--- src/rtl/misr_pkg.sv ---
// Shared MISR definitions: FSM state encoding, default feedback taps and the
// single-step compaction function used by both the datapath and its models.
package misr_pkg;

  localparam int MAX_W = 64;

  typedef enum logic [1:0] {
    IDLE    = 2'd0,
    COMPACT = 2'd1,
    DONE    = 2'd2
  } misr_state_t;

  localparam logic [MAX_W-1:0] POLY_W4  = 64'h3;
  localparam logic [MAX_W-1:0] POLY_W8  = 64'h1D;
  localparam logic [MAX_W-1:0] POLY_W16 = 64'h100B;
  localparam logic [MAX_W-1:0] POLY_W32 = 64'h0040_0007;

  function automatic logic [MAX_W-1:0] default_poly(input int width);
    case (width)
      8:       return POLY_W8;
      16:      return POLY_W16;
      32:      return POLY_W32;
      default: return POLY_W4;
    endcase
  endfunction

  // Shift left, fold the outgoing MSB back through the taps, xor in the response.
  function automatic logic [MAX_W-1:0] misr_step(input logic [MAX_W-1:0] sig,
                                                 input logic [MAX_W-1:0] resp,
                                                 input logic [MAX_W-1:0] poly,
                                                 input int width);
    logic [MAX_W-1:0] mask;
    logic             msb;
    mask = (MAX_W'(1) << width) - MAX_W'(1);
    msb  = sig[width-1];
    return ((sig << 1) ^ (msb ? poly : '0) ^ resp) & mask;
  endfunction

endpackage

--- src/rtl/misr_response_analyzer_if.sv ---
// Response/result bundle between the CUT-side driver and the MISR analyzer.
// resp_mask exists only when MISR_X_MASK_EN is defined.
interface misr_response_analyzer_if #(
  parameter int WIDTH = 4,
  parameter int CNT_W = 2
);
  logic             start;
  logic             resp_valid;
  logic [WIDTH-1:0] resp;
`ifdef MISR_X_MASK_EN
  logic [WIDTH-1:0] resp_mask;
`endif
  logic             busy;
  logic             done;
  logic             pass;
  logic [WIDTH-1:0] signature;
  logic [CNT_W-1:0] sample_cnt;

  modport master (
    output start, resp_valid, resp,
`ifdef MISR_X_MASK_EN
    output resp_mask,
`endif
    input  busy, done, pass, signature, sample_cnt
  );

  modport slave (
    input  start, resp_valid, resp,
`ifdef MISR_X_MASK_EN
    input  resp_mask,
`endif
    output busy, done, pass, signature, sample_cnt
  );
endinterface

--- src/rtl/misr_core.sv ---
// WIDTH-bit multiple-input signature register: load forces SEED, step compacts d.
// nxt exposes the would-be next value so the caller can compare it in the same edge.
module misr_core
  import misr_pkg::*;
#(
  parameter int               WIDTH = 4,
  parameter logic [WIDTH-1:0] POLY  = WIDTH'(4'h3),
  parameter logic [WIDTH-1:0] SEED  = '0
) (
  input  logic             CP,
  input  logic             CD,
  input  logic             load,
  input  logic             step,
  input  logic [WIDTH-1:0] d,
  output logic [WIDTH-1:0] q,
  output logic [WIDTH-1:0] nxt
);

  assign nxt = WIDTH'(misr_step(MAX_W'(q), MAX_W'(d), MAX_W'(POLY), WIDTH));

  always_ff @(posedge CP or posedge CD) begin
    if (CD)        q <= SEED;
    else if (load) q <= SEED;
    else if (step) q <= nxt;
  end

endmodule

--- src/rtl/misr_response_analyzer.sv ---
// MISR response analyzer: run FSM, sample counter and golden compare around misr_core.
// Optional MISR_X_MASK_EN adds resp_mask to zero unknown response bits before compaction.
//
// state   | meaning
// IDLE    | waiting for start, signature/count at reset values
// COMPACT | accepting resp_valid samples until N_SAMPLES taken
// DONE    | result held, pass valid, start re-arms a new run
module misr_response_analyzer
  import misr_pkg::*;
#(
  parameter int               WIDTH     = 4,
  parameter logic [WIDTH-1:0] POLY      = WIDTH'(default_poly(WIDTH)),
  parameter logic [WIDTH-1:0] SEED      = '0,
  parameter int               N_SAMPLES = 2,
  parameter logic [WIDTH-1:0] GOLDEN    = WIDTH'(4'h2),
  localparam int              CNT_W     = $clog2(N_SAMPLES + 1)
) (
  input logic                      CP,
  input logic                      CD,
  misr_response_analyzer_if.slave  bus
);

  misr_state_t      state;
  logic             busy_q, done_q, pass_q;
  logic [CNT_W-1:0] cnt_q;
  logic [WIDTH-1:0] resp_eff, sig, sig_nxt;
  logic             load, step, last;

`ifdef MISR_X_MASK_EN
  assign resp_eff = bus.resp & ~bus.resp_mask;
`else
  assign resp_eff = bus.resp;
`endif

  assign load = bus.start && (state != COMPACT);
  assign step = (state == COMPACT) && bus.resp_valid;
  assign last = (cnt_q == CNT_W'(N_SAMPLES - 1));

  misr_core #(.WIDTH(WIDTH), .POLY(POLY), .SEED(SEED)) u_core (
    .CP   (CP),
    .CD   (CD),
    .load (load),
    .step (step),
    .d    (resp_eff),
    .q    (sig),
    .nxt  (sig_nxt)
  );

  always_ff @(posedge CP or posedge CD) begin
    if (CD) begin
      state  <= IDLE;
      busy_q <= 1'b0;
      done_q <= 1'b0;
      pass_q <= 1'b0;
      cnt_q  <= '0;
    end else begin
      case (state)
        IDLE, DONE: begin
          if (bus.start) begin
            state  <= COMPACT;
            busy_q <= 1'b1;
            done_q <= 1'b0;
            pass_q <= 1'b0;
            cnt_q  <= '0;
          end
        end
        COMPACT: begin
          if (bus.resp_valid) begin
            cnt_q <= cnt_q + CNT_W'(1);
            if (last) begin
              state  <= DONE;
              busy_q <= 1'b0;
              done_q <= 1'b1;
              pass_q <= (sig_nxt == GOLDEN);
            end
          end
        end
        default: state <= IDLE;
      endcase
    end
  end

  assign bus.busy       = busy_q;
  assign bus.done       = done_q;
  assign bus.pass       = pass_q;
  assign bus.signature  = sig;
  assign bus.sample_cnt = cnt_q;

endmodule

--- src/flat_wrapper.sv ---
// flat-port wrapper written by rule: the top's interface ports become plain ports
module misr_response_analyzer_flat import misr_pkg::*;
#(
  parameter int               WIDTH     = 4,
  parameter logic [WIDTH-1:0] POLY      = WIDTH'(default_poly(WIDTH)),
  parameter logic [WIDTH-1:0] SEED      = '0,
  parameter int               N_SAMPLES = 2,
  parameter logic [WIDTH-1:0] GOLDEN    = WIDTH'(4'h2),
  localparam int              CNT_W     = $clog2(N_SAMPLES + 1)
)
  (CP, CD, bus_start, bus_resp_valid, bus_resp, bus_busy, bus_done, bus_pass, bus_signature, bus_sample_cnt);
  misr_response_analyzer_if #(.WIDTH(WIDTH), .CNT_W(2)) bus_i ();
  input logic CP;
  input logic CD;
  input wire logic [$bits(bus_i.start)-1:0] bus_start;
  input wire logic [$bits(bus_i.resp_valid)-1:0] bus_resp_valid;
  input wire logic [$bits(bus_i.resp)-1:0] bus_resp;
  output wire logic [$bits(bus_i.busy)-1:0] bus_busy;
  output wire logic [$bits(bus_i.done)-1:0] bus_done;
  output wire logic [$bits(bus_i.pass)-1:0] bus_pass;
  output wire logic [$bits(bus_i.signature)-1:0] bus_signature;
  output wire logic [$bits(bus_i.sample_cnt)-1:0] bus_sample_cnt;
  assign bus_i.start = bus_start;
  assign bus_i.resp_valid = bus_resp_valid;
  assign bus_i.resp = bus_resp;
  assign bus_busy = bus_i.busy;
  assign bus_done = bus_i.done;
  assign bus_pass = bus_i.pass;
  assign bus_signature = bus_i.signature;
  assign bus_sample_cnt = bus_i.sample_cnt;
  misr_response_analyzer #(.WIDTH(WIDTH), .POLY(POLY), .SEED(SEED), .N_SAMPLES(N_SAMPLES), .GOLDEN(GOLDEN)) u_core (.CP(CP), .CD(CD), .bus(bus_i));
endmodule
--- config.mk ---
export PLATFORM = ihp-sg13g2
export DESIGN_NAME = misr_response_analyzer_flat
export DESIGN_NICKNAME = d
export VERILOG_FILES = /design/src/rtl/misr_pkg.sv /design/src/rtl/misr_response_analyzer_if.sv /design/src/rtl/misr_core.sv /design/src/rtl/misr_response_analyzer.sv /design/src/flat_wrapper.sv
export SDC_FILE = /design/constraint.sdc
export NUM_CORES = 1
export LEC_CHECK = 0
export BUFFER_PORTS_ARGS = -buffer_cell sg13g2_buf_1
export CORE_AREA = 18 18 81 84
export CTS_CLUSTER_SIZE = 5
export DETAILED_ROUTE_END_ITERATION = 10
export DIE_AREA = 0 0 99 102
export PLACE_DENSITY = 0.49
export SYNTH_ARGS = -nofsm -noshare
export SYNTH_HDL_FRONTEND = slang
export SYNTH_SLANG_ARGS = --single-unit
--- constraint.sdc ---
create_clock -name CP -period 2.2 [get_ports CP]
set_clock_uncertainty 0.2 [all_clocks]
set_input_delay 0.22 -clock CP [delete_from_list [all_inputs] [get_ports CP]]
set_output_delay 0.22 -clock CP [all_outputs]
set_load 0.01 [all_outputs]
Yosys cells after proc, flatten, opt, wreduce, memory -nomap -nowiden
Cells that the tools add are included.
{"block": "op_classes", "addsub": 1, "n_mul": 0, "n_div": 0, "n_lt_le_gt_ge": 0, "n_eq_ne": 8, "n_shift": 0, "muxes": 21, "n_bitwise": 2, "n_reduce_logical": 9}
{"operator": "$mux W2", "n": 6}
{"operator": "$mux W1", "n": 8}
{"operator": "$mux W4", "n": 2}
{"operator": "$pmux W2 S2", "n": 2}
{"operator": "$pmux W1 S2", "n": 3}
{"operator": "$reduce_and A3 Y1", "n": 2}
{"operator": "$eq A2 B1 Y1 const B", "n": 2}
{"operator": "$eq A4 B2 Y1 const B", "n": 1}
{"operator": "$ne A2 B1 Y1 const B", "n": 2}
{"operator": "$ne A2 B2 Y1 const B", "n": 2}
{"operator": "$reduce_and A4 Y1", "n": 1}
{"operator": "$reduce_bool A2 Y1", "n": 2}
{"operator": "$xor A4 B2 Y4", "n": 1}
{"operator": "$xor A4 B4 Y4", "n": 1}
{"operator": "$add A2 B1 Y2 const B", "n": 1}
{"operator": "$eq A2 B2 Y1 const B", "n": 1}
{"operator": "$logic_and A1 B1 Y1", "n": 2}
{"operator": "$logic_not A2 Y1", "n": 1}
{"operator": "$reduce_or A2 Y1", "n": 1}
{"block": "totals", "register_bits": 11, "latch_bits": 0, "ramBits": 0, "mem_bits_ro": 0, "input_bits": 8, "wordCells": 47, "memories": 0}

Longest topological paths before layout
Gate-level depths: netlist of run 1.
{"block": "logic_depth", "depth_word": 7, "depth_mapped": 4, "depth_no_buf": 4}

Hierarchy
Synthesis of run 1 repeated with hierarchy kept, for this count alone.
{"block": "hier_totals", "cells_unflattened": 62, "area_unflattened_um2": 1014.2}
{"module": "misr_response_analyzer", "n_inst": 1, "cells_per_inst": 37, "area_each_um2": 615.1, "seq_area_each_um2": 342.9}
{"module": "misr_core", "n_inst": 1, "cells_per_inst": 25, "area_each_um2": 399.2, "seq_area_each_um2": 196.0}

Worst setup path after synthesis of run 1
OpenSTA, ideal clock, no wires.
{"block": "synth_path", "path_type": "register to register", "start": "register u_core.state[0]", "end": "register u_core.pass_q, in the netlist u_core.bus.pass", "arrival_time_ns": 0.805, "path_slack_ns": 1.074, "stages_incl_launch_ff": 5, "path_buffers": 0, "synth_period_minus_slack_ns": 1.126, "cell_sequence": "dfrbpq_1 nor2b_2 nand4_1 nand2_1 mux2_1"}
{"block": "synth_between", "elab_chain_cells": 4, "word_cells_on_any_way": 10, "cone_classes": "5 x eq/ne; 1 x mux; 4 x reduce/logical"}
{"item": "start, declared", "line": "misr_response_analyzer.sv:23", "text": "misr_state_t state;"}
{"item": "start signal, assigned", "line": "misr_response_analyzer.sv:51", "text": "state <= IDLE;"}
{"item": "start signal, assigned", "line": "misr_response_analyzer.sv:60", "text": "state <= COMPACT;"}
{"item": "start signal, assigned", "line": "misr_response_analyzer.sv:71", "text": "state <= DONE;"}
{"item": "$eq A2 B2 Y1 or $logic_not A2 Y1 (tied branches)", "line": "misr_response_analyzer.sv:57", "text": "case (state)"}
{"item": "$reduce_or A2 Y1", "line": "misr_response_analyzer.sv:57"}
{"item": "$ne A2 B2 Y1 (no source line) or $reduce_bool A2 Y1 (tied branches)"}
{"item": "$reduce_and A4 Y1 (no source line)"}
{"item": "end signal, assigned", "line": "misr_response_analyzer.sv:74", "text": "pass_q <= (sig_nxt == GOLDEN);"}
{"item": "end, declared", "line": "misr_response_analyzer.sv:24", "text": "logic busy_q, done_q, pass_q;"}
Several ways; a longest one is shown, not always the timed one.
A chain may end at the register's enable or synchronous reset.

Worst setup path in the final report of run 1
Same ends and word-level chain as after synthesis.

==> flow_metrics.py, run 1 <==
metrics = {
    "run_status": {
        "status": "finished clean",
    },
    "logic_synthesis": {
        "syn_area_um2": 927.2,
        "synth_top_area_share": 0.5812,
        "synth_cell_types": 14,
        "syn_avg_cell_area_um2": 18.18,
        "netlist_instances": 51,
        "synth.net_count": 59,
        "yosys.area.top_type": "dfrbpq_1",
        "ys_warn_count": 1,
        "synth_seq_area_share": 0.5812,
        "yosys_register_bits": 11,
        "synth.area.top_cells": "dfrbpq_1, nand2_1, o21ai_1, xnor2_1, xor2_1",
    },
    "floorplanning": {
        "core_area_um2": 4010,
        "io_pins": 17,
        "dieArea_um2": 10100,
        "die_h_um": 102,
        "std_cell_rows": 17,
        "die_x_um": 99,
        "start_util": 0.2312,
        "taps": 0,
    },
    "detailed_routing": {
        "wl_metal2_um": 791,
        "vias_per_cell": 5.375,
        "ant_nets": 0,
        "drc": 0,
        "top_layer": "Metal3",
        "route.metal4.wl_um": 0,
        "drt_pass1_iterations": 3,
        "drt_iter0_drc": 11,
        "dr_wl_metal3_um": 888,
        "vias": 387,
        "wl_per_cell_um": 23.32,
        "drt-total-wl_um": 1679,
    },
    "power": {
        "p_int_uw": 495.0,
        "p_clk_frac": 0.103,
        "switching_share": 0.2693,
        "power_density_nw_per_um2": 625.6,
        "peakVddDrop_mv": 1.383,
        "pwr-share-comb": 0.280,
        "finalPower_uw": 677.7,
        "p_leak_uw": 0.1854,
        "p_switching_uw": 182.5,
        "pwr-share-seq": 0.617,
    },
    "clocking": {
        "clock_latency_ns": 0.16,
        "ctsHtreeMaxLevel": 1,
        "cts_hold_buf": 0,
        "root_buffer": "buf_2",
        "clockBufferDepth": 2,
        "numClockSinks": 11,
        "cts_resized": 0,
        "clkTransAtPathRegs_ns": 0.07,
        "cts_tree": "built",
        "cts_inserted_buffers": 3,
        "cts_setup_buffers": 0,
    },
    "sta": {
        "relSlewSlack": 0.9047,
        "setup_tns_ns": 0,
        "fin_crit_sh": 0.5550,
        "rsz0062_at_grt": "no",
        "maxSlewViolCount": 0,
        "worst_hold_slack_ns": 0.07614,
        "drv_fanout": 0,
        "hold_viol_final": 0,
        "fin_ws_ns": 0.9791,
        "setup_viol": 0,
        "min_period_ns": 1.221,
        "tightestPinTransition_ns": 0.2389,
        "fmax_mhz": 819.1,
    },
    "cells_and_area": {
        "fillers": 283,
        "diodes": 0,
        "final_nets": 81,
        "layout-drive-gt1-share": 0.06944,
        "area_growth_pct": 16.83,
    },
    "setup_path": {
        "critPathMaxFanout": 6,
        "timing.critical_path.to": "u_core.bus.pass",
        "crit_type": "flop to flop",
        "cp-end-kind": "flop",
        "r2r_start": "u_core.state[0]",
        "r2r_slack_ns": 0.98,
        "r2r_end": "u_core.bus.pass",
        "start_kind": "flop",
        "r2r_cells": 4,
        "startpoint": "u_core.state[0]",
        "critPathRequiredTime_ns": 2.06,
        "worstPathArrival_ns": 1.08,
    },
    "placed_design": {
        "pre_cts_slack_ns": 0.9640,
        "dp_hpwl_um": 1353,
        "gp_congestion": 0.4772,
        "portBuffers": 16,
    },
    "global_route": {
        "grt_pass1_wl_um": 2692,
        "grt_max_degree": 7,
        "grt_overflow_total": 0,
        "first_global_vias": 448,
        "grt_usage": 0.02566,
        "antenna_found_initial": 0,
    },
    "job": {
        "maxCapViolCount": 0,
    },
    "worst_hold_path": {
        "hold_class": "primary input to flop",
    },
}
-- metrics by stage --
| step | utilization | instance area (µm²) | std cells |
|---|---|---|---|
| global placement | 0.2620 | 1051 | 68 |
| global route | 0.2701 | 1083 | 72 |
| finish | 0.2701 | 1083 | 72 |
| CTS | 0.2701 | 1083 | 72 |
| floorplan | - | 927.2 | 51 |
| detailed placement | 0.2620 | 1051 | 68 |
-- cell type report --
cell class	count	area, µm²	share of cell area
Timing Repair Buffer	17	123.4	0.1139
Clock inverter	1	5.443	0.005025
Sequential cell	11	538.9	0.4975
Multi-Input combinational cell	35	361.1	0.3333
Inverter	5	27.22	0.02513
Clock buffer	3	27.22	0.02513
-- cell usage in the layout, fill, tap and decap left out, drive strengths merged --
cell type / synthesis / routed
a21o: 1 / 1
mux2: 2 / 2
nor2b: 1 / 1
nand4: 2 / 2
and3: 1 / 1
buf: 0 / 20
nand2: 10 / 10
xnor2: 4 / 4
dfrbpq: 11 / 11
nor2: 3 / 3
inv: 5 / 6
o21ai: 8 / 8
xor2: 2 / 2
nand2b: 1 / 1
-- flip-flops by register name (all words and copies together) (netlist names) --
| register | count |
|---|---|
| u_core.bus.sample_cnt | 2 |
| u_core.state | 2 |
| u_core.bus.busy | 1 |
| u_core.u_core.q | 4 |
| u_core.bus.done | 1 |
| u_core.bus.pass | 1 |
-- power groups by stage --
stage                     Sequential (µW)  Combinational [µW]  Clock (µW)
after floorplan                       430                 118           0
after global placement                423                 195           0
after detailed placement              425                 194           0
after CTS                             419                 196        74.3
after global routing                  426                 220        81.8
final                                 418                 190        69.5
-- worst min-delay path by stage --
stage,end,start,cells past startpoint
global route,u_core.state[0],bus_start,3
floorplan,u_core.state[1],u_core.state[0],1
finish,u_core.state[0],bus_start,3
global placement,u_core.u_core.q[2],u_core.u_core.q[2],2
CTS,u_core.state[0],bus_start,3
detailed placement,u_core.bus.done,u_core.bus.done,2
-- kinds of logic (layout without fill, tap and decap cells) --
logic type / after synthesis / count (layout) / synth area share
and+or+nand+nor: 18 / 18 / 0.1624
DFF: 11 / 11 / 0.5812
AOI/OAI and AO/OA: 9 / 9 / 0.09198
xor gates and xnor gates: 6 / 6 / 0.09393
buffers and inverters: 5 / 26 / 0.02935
muxes: 2 / 2 / 0.04110
-- layer usage --
layer / vias to the layer above / GRT usage
Metal2: 169 / 0.05407
Metal3: 0 / 0.04868
Metal1: 218 / -
Metal5: - / 0
Metal4: 0 / 0
-- cell usage after synthesis (all sizes together) --
cell type / number
mux2: 2
nor2b: 1
inv: 5
a21o: 1
nand2: 10
nand4: 2
xor2: 2
o21ai: 8
and3: 1
dfrbpq: 11
nand2b: 1
nor2: 3
xnor2: 4
-- worst max-delay path, stage by stage, from the launching register on --
cell      delay [ns]
dfrbpq_1        0.22
nor2b_2         0.18
nand4_1         0.26
nand2_1         0.10
mux2_1          0.16
Note: power is estimated with default switching activity, not from simulation.
==> run 2, diff against run 1 <==
==> constraint.sdc (replaced) <==
create_clock -name CP -period 1.3 [get_ports CP]
set_clock_uncertainty 0.2 [all_clocks]
set_input_delay 0.13 -clock CP [delete_from_list [all_inputs] [get_ports CP]]
set_output_delay 0.13 -clock CP [all_outputs]
set_load 0.01 [all_outputs]
==> flow_metrics.py, run 2 (synthesized netlist as in run 1, its figures left out) <==
metrics = {
    "run_status": {
        "status": "finished clean",
    },
    "sta": {
        "relSlewSlack": 0.9207,
        "setup_tns_ns": 0,
        "drv_fanout": 0,
        "tightestPinTransition_ns": 0.1988,
        "hold_viol_final": 0,
        "fmax_mhz": 887.8,
        "setup_viol": 0,
        "fin_crit_sh": 0.8664,
        "min_period_ns": 1.126,
        "rsz0062_at_grt": "no",
        "maxSlewViolCount": 0,
    },
    "power": {
        "peakVddDrop_mv": 3.776,
        "power_density_nw_per_um2": 1013,
        "p_leak_uw": 0.1831,
        "finalPower_uw": 1155,
    },
    "cells_and_area": {
        "fillers": 275,
        "fin_util": 0.2842,
        "final_nets": 85,
        "largest-register": "u_core.u_core.q",
        "final_cell_mix": "buf_1, dfrbpq_1, nand2_1",
        "final_common_cell": "buf_1",
        "largest_reg_flops": 4,
        "final_cells": 76,
        "diodes": 0,
        "area_growth_pct": 22.90,
        "layout-drive-gt1-share": 0.06579,
    },
    "floorplanning": {
        "dieArea_um2": 10100,
        "start_util": 0.2312,
        "core_area_um2": 4010,
        "std_cell_rows": 17,
        "die_x_um": 99,
        "io_pins": 17,
        "die_h_um": 102,
        "taps": 0,
    },
    "global_route": {
        "first_global_vias": 449,
        "grt_usage": 0.02597,
        "antenna_found_initial": 0,
        "grt_overflow_total": 0,
        "grt_max_degree": 9,
        "grt_pass1_wl_um": 2685,
    },
    "setup_path": {
        "critPathRequiredTime_ns": 1.15,
        "crit_type": "primary input to flop",
        "worstPathArrival_ns": 0.97,
        "cp-end-kind": "flop",
        "critPathMaxFanout": 2,
        "start_kind": "primary input",
    },
    "detailed_routing": {
        "vias_per_cell": 5.355,
        "vias": 407,
        "wl_metal2_um": 795,
        "ant_nets": 0,
        "route.metal4.wl_um": 0,
        "drc": 0,
        "drt_pass1_iterations": 2,
        "drt_iter0_drc": 29,
        "dr_wl_metal3_um": 863,
        "top_layer": "Metal3",
        "drt-total-wl_um": 1659,
        "wl_per_cell_um": 21.83,
    },
    "job": {
        "maxCapViolCount": 0,
    },
    "clocking": {
        "cts_setup_buffers": 0,
        "cts_tree": "built",
        "cts_hold_buf": 2,
        "root_buffer": "buf_2",
        "cts_inserted_buffers": 3,
        "cts_resized": 0,
        "clock_latency_ns": 0.17,
        "numClockSinks": 11,
        "clockBufferDepth": 2,
        "ctsHtreeMaxLevel": 1,
        "clkTransAtPathRegs_ns": 0.06,
    },
    "placed_design": {
        "dp.cells": 69,
        "portBuffers": 16,
        "dp_hpwl_um": 1358,
        "gp_congestion": 0.4780,
    },
    "worst_hold_path": {
        "hold_class": "primary input to flop",
    },
}
## run 2: cell types whose count changed in the layout (fill, tap and decap cells not counted), sizes merged
cell / before / now
dlygate4sd3: 0 / 3
buf: 20 / 21
## run 2: critical path: stages
cell and delay, ns:
dlygate4sd3_1 0.36, buf_1 0.07, xnor2_1 0.11, nand4_1 0.13, nor2_1 0.08, mux2_1 0.10
## run 2: final timing paths
check                                   start                  to  slack (ns)  cells after the start
setup reg to reg              u_core.state[0]     u_core.bus.busy        0.20                      4
min in group asynchronous                  CD  u_core.u_core.q[2]        0.12                      2
setup / recovery                  bus_resp[2]     u_core.bus.pass        0.17                      6
max in group asynchronous                  CD  u_core.u_core.q[1]        0.60                      3
hold / removal                    bus_resp[0]  u_core.u_core.q[0]        0.01                      3
hold reg to reg            u_core.u_core.q[0]  u_core.u_core.q[0]        0.11                      2
## run 2: stage by stage
step / hold WS (ns) / worst slack, ns / area [µm²]
6_report: 0.01010 / 0.1736 / 1139
4_1_cts: 0.006438 / 0.1807 / 1123
3_3_place_gp: 0.09500 / 0.2399 / 1058
5_1_grt: 0.006519 / 0.1125 / 1139
2_1_floorplan: 0.05093 / 0.1735 / 927.2
3_5_place_dp: 0.09442 / 0.2139 / 1058
## run 2: report_power, final
group / internal [µW] / total (µW) / switching (µW)
Combinational: 156 / 331 / 175
Clock: 48.4 / 118 / 69.3
Sequential: 640 / 706 / 65.7
Total: 844 / 1150 / 310
## run 2: cell type report
class | instances | area (µm²) | share of cell area
timing repair buffer | 21 | 179.6 | 0.1576
inverter | 5 | 27.22 | 0.02389
clock inverter | 1 | 5.443 | 0.004777
sequential | 11 | 538.9 | 0.4729
clock buffer | 3 | 27.22 | 0.02389
multi-input combinational | 35 | 361.1 | 0.3169
## run 2: layer usage
metal   vias to the layer above  GRT usage
Metal4                        0          0
Metal5                        -          0
Metal3                        0    0.05017
Metal2                      182    0.05360
Metal1                      225          -
==> run 3, diff against run 2 <==
--- a/config.mk
+++ b/config.mk
@@ -5,12 +5,13 @@
 export SDC_FILE = /design/constraint.sdc
 export NUM_CORES = 1
 export LEC_CHECK = 0
+export ABC_AREA = 1
 export BUFFER_PORTS_ARGS = -buffer_cell sg13g2_buf_1
 export CORE_AREA = 18 18 81 84
 export CTS_CLUSTER_SIZE = 5
 export DETAILED_ROUTE_END_ITERATION = 10
 export DIE_AREA = 0 0 99 102
-export PLACE_DENSITY = 0.49
+export PLACE_DENSITY = 0.5
 export SYNTH_ARGS = -nofsm -noshare
 export SYNTH_HDL_FRONTEND = slang
 export SYNTH_SLANG_ARGS = --single-unit
==> flow_metrics.py, run 3 <==
metrics = {
    "sta": {
        "setup_tns_ns": 0,
        "fmax_mhz": 936.2,
        "maxSlewViolCount": 0,
        "min_period_ns": 1.068,
        "fin_ws_ns": 0.2318,
        "relSlewSlack": 0.9158,
        "fin_crit_sh": 0.8217,
        "tightestPinTransition_ns": 0.2112,
        "drv_fanout": 0,
        "hold_viol_final": 0,
        "rsz0062_at_grt": "no",
        "setup_viol": 0,
        "worst_hold_slack_ns": 0.01091,
    },
    "setup_path": {
        "r2r_cells": 3,
        "worstPathArrival_ns": 0.92,
        "critPathMaxFanout": 4,
        "cp-end-kind": "flop",
        "r2r_slack_ns": 0.31,
        "r2r_start": "u_core.state[0]",
        "critPathRequiredTime_ns": 1.15,
        "r2r_end": "u_core.bus.sample_cnt[0]",
        "start_kind": "primary input",
        "crit_type": "primary input to flop",
    },
    "cells_and_area": {
        "fillers": 290,
        "diodes": 0,
        "final_nets": 93,
        "final_common_cell": "buf_1",
        "largest_reg_flops": 4,
        "multi_input_area_um2": 350.2,
        "largest-register": "u_core.u_core.q",
        "seqCellArea_um2": 538.9,
        "area_growth_pct": 18.62,
        "final_cell_mix": "buf_1, inv_1, dfrbpq_1",
        "layout-drive-gt1-share": 0.08333,
    },
    "detailed_routing": {
        "wl_metal2_um": 852,
        "vias_per_cell": 5.048,
        "vias": 424,
        "drt_iter0_drc": 28,
        "drt-total-wl_um": 1786,
        "route.metal4.wl_um": 3,
        "drc": 0,
        "ant_nets": 0,
        "wl_per_cell_um": 21.26,
        "drt_pass1_iterations": 3,
        "dr_wl_metal3_um": 930,
    },
    "placed_design": {
        "dp_hpwl_um": 1493,
        "pre_cts_slack_ns": 0.3083,
        "gp_congestion": 0.4768,
        "portBuffers": 16,
    },
    "floorplanning": {
        "dieArea_um2": 10100,
        "taps": 0,
        "die_h_um": 102,
        "io_pins": 17,
        "core_area_um2": 4010,
        "die_x_um": 99,
        "start_util": 0.2430,
        "std_cell_rows": 17,
    },
    "power": {
        "p_leak_uw": 0.1790,
        "power_density_nw_per_um2": 1055,
        "peakVddDrop_mv": 5.479,
    },
    "global_route": {
        "first_global_vias": 454,
        "grt_usage": 0.02764,
        "grt_overflow_total": 0,
        "antenna_found_initial": 0,
        "grt_pass1_wl_um": 2908,
        "grt_max_degree": 9,
    },
    "logic_synthesis": {
        "syn_area_um2": 974.3,
        "yosys.area.top_type": "dfrbpq_1",
        "netlist_instances": 61,
        "yosys_register_bits": 11,
        "synth.net_count": 69,
        "synth.area.top_cells": "dfrbpq_1, o21ai_1, xnor2_1, inv_1, nand2_1",
        "synth_flop_cell": "dfrbpq_1",
        "synth_common_cells": "dfrbpq_1, inv_1, o21ai_1",
        "syn_avg_cell_area_um2": 15.97,
        "ys_warn_count": 1,
        "synth_top_area_share": 0.5531,
        "synth_seq_area_share": 0.5531,
        "synth_cell_types": 13,
    },
    "clocking": {
        "ctsHtreeMaxLevel": 1,
        "cts_setup_buffers": 0,
        "numClockSinks": 11,
        "root_buffer": "buf_2",
        "clkTransAtPathRegs_ns": 0.07,
        "cts_inserted_buffers": 3,
        "clock_latency_ns": 0.16,
        "cts_tree": "built",
        "clockBufferDepth": 2,
    },
    "worst_hold_path": {
        "hold_depth": 3,
        "hold_start": "bus_resp[0]",
        "hold_class": "primary input to flop",
        "hold_end": "u_core.u_core.q[0]",
    },
    "run_status": {
        "status": "finished clean",
    },
    "job": {
        "maxCapViolCount": 0,
    },
}
[run 3: stage by stage]
| stage | area, µm² | total power [µW] | instances | utilization |
|---|---|---|---|---|
| finish | 1156 | 1220 | 84 | 0.2882 |
| global route | 1156 | 1311 | 84 | 0.2882 |
| CTS | 1139 | 1237 | 83 | 0.2842 |
| detailed placement | 1090 | 1116 | 78 | 0.2719 |
| global placement | 1090 | 1114 | 78 | 0.2719 |
| floorplan | 974.3 | 987.9 | 61 | - |
[run 3: final cells by class]
cell class	count	area share
repair buffers	20	0.1413
multi-input cells	37	0.3030
flip-flops and latches	11	0.4662
clock buffers	3	0.02355
clock inverters	1	0.004710
inverters	12	0.06122
[run 3: critical path: stages]
cell and delay [ns]:
dlygate4sd3_1 0.34, buf_1 0.08, inv_1 0.05, a21oi_1 0.15, nand2b_1 0.11, o21ai_1 0.05
[run 3: worst max path at each step]
stage / slack [ns] / endpoint / from / depth (start not counted)
floorplan: 0.41 / u_core.bus.pass / u_core.u_core.q[3] / 5
global placement: 0.33 / u_core.bus.pass / bus_resp_valid / 5
detailed placement: 0.31 / u_core.bus.pass / u_core.state[0] / 4
CTS: 0.24 / u_core.u_core.q[3] / bus_start / 6
global route: 0.13 / u_core.bus.pass / bus_resp[2] / 7
finish: 0.23 / u_core.u_core.q[3] / bus_start / 6
[run 3: timing repair]
action                                 in CTS  in global routing
endpoints found under the hold margin       2                  1
hold buffers                                1                  1
resized for setup                           0                  0
[run 3: per-layer routing]
metal,global-route usage,share of wire,vias up
Metal2,0.05971,0.48,181
Metal1,-,-,241
Metal3,0.05128,0.52,2
Metal5,0,0,-
Metal4,0,0.0017,0
[run 3: cells by family after synthesis]
| logic type | share of synthesized area |
|---|---|
| AND/OR/NAND/NOR | 0.1769 |
| buffers and inverters | 0.08752 |
| AO/OA/AOI/OAI | 0.1080 |
| flip-flops | 0.5531 |
| XOR/XNOR | 0.07449 |
[run 3: power breakdown]
| group | switching, µW | internal (µW) | total (µW) |
|---|---|---|---|
| Combinational | 226 | 161 | 388 |
| Clock | 71.4 | 48.5 | 120 |
| Sequential | 59.6 | 653 | 712 |
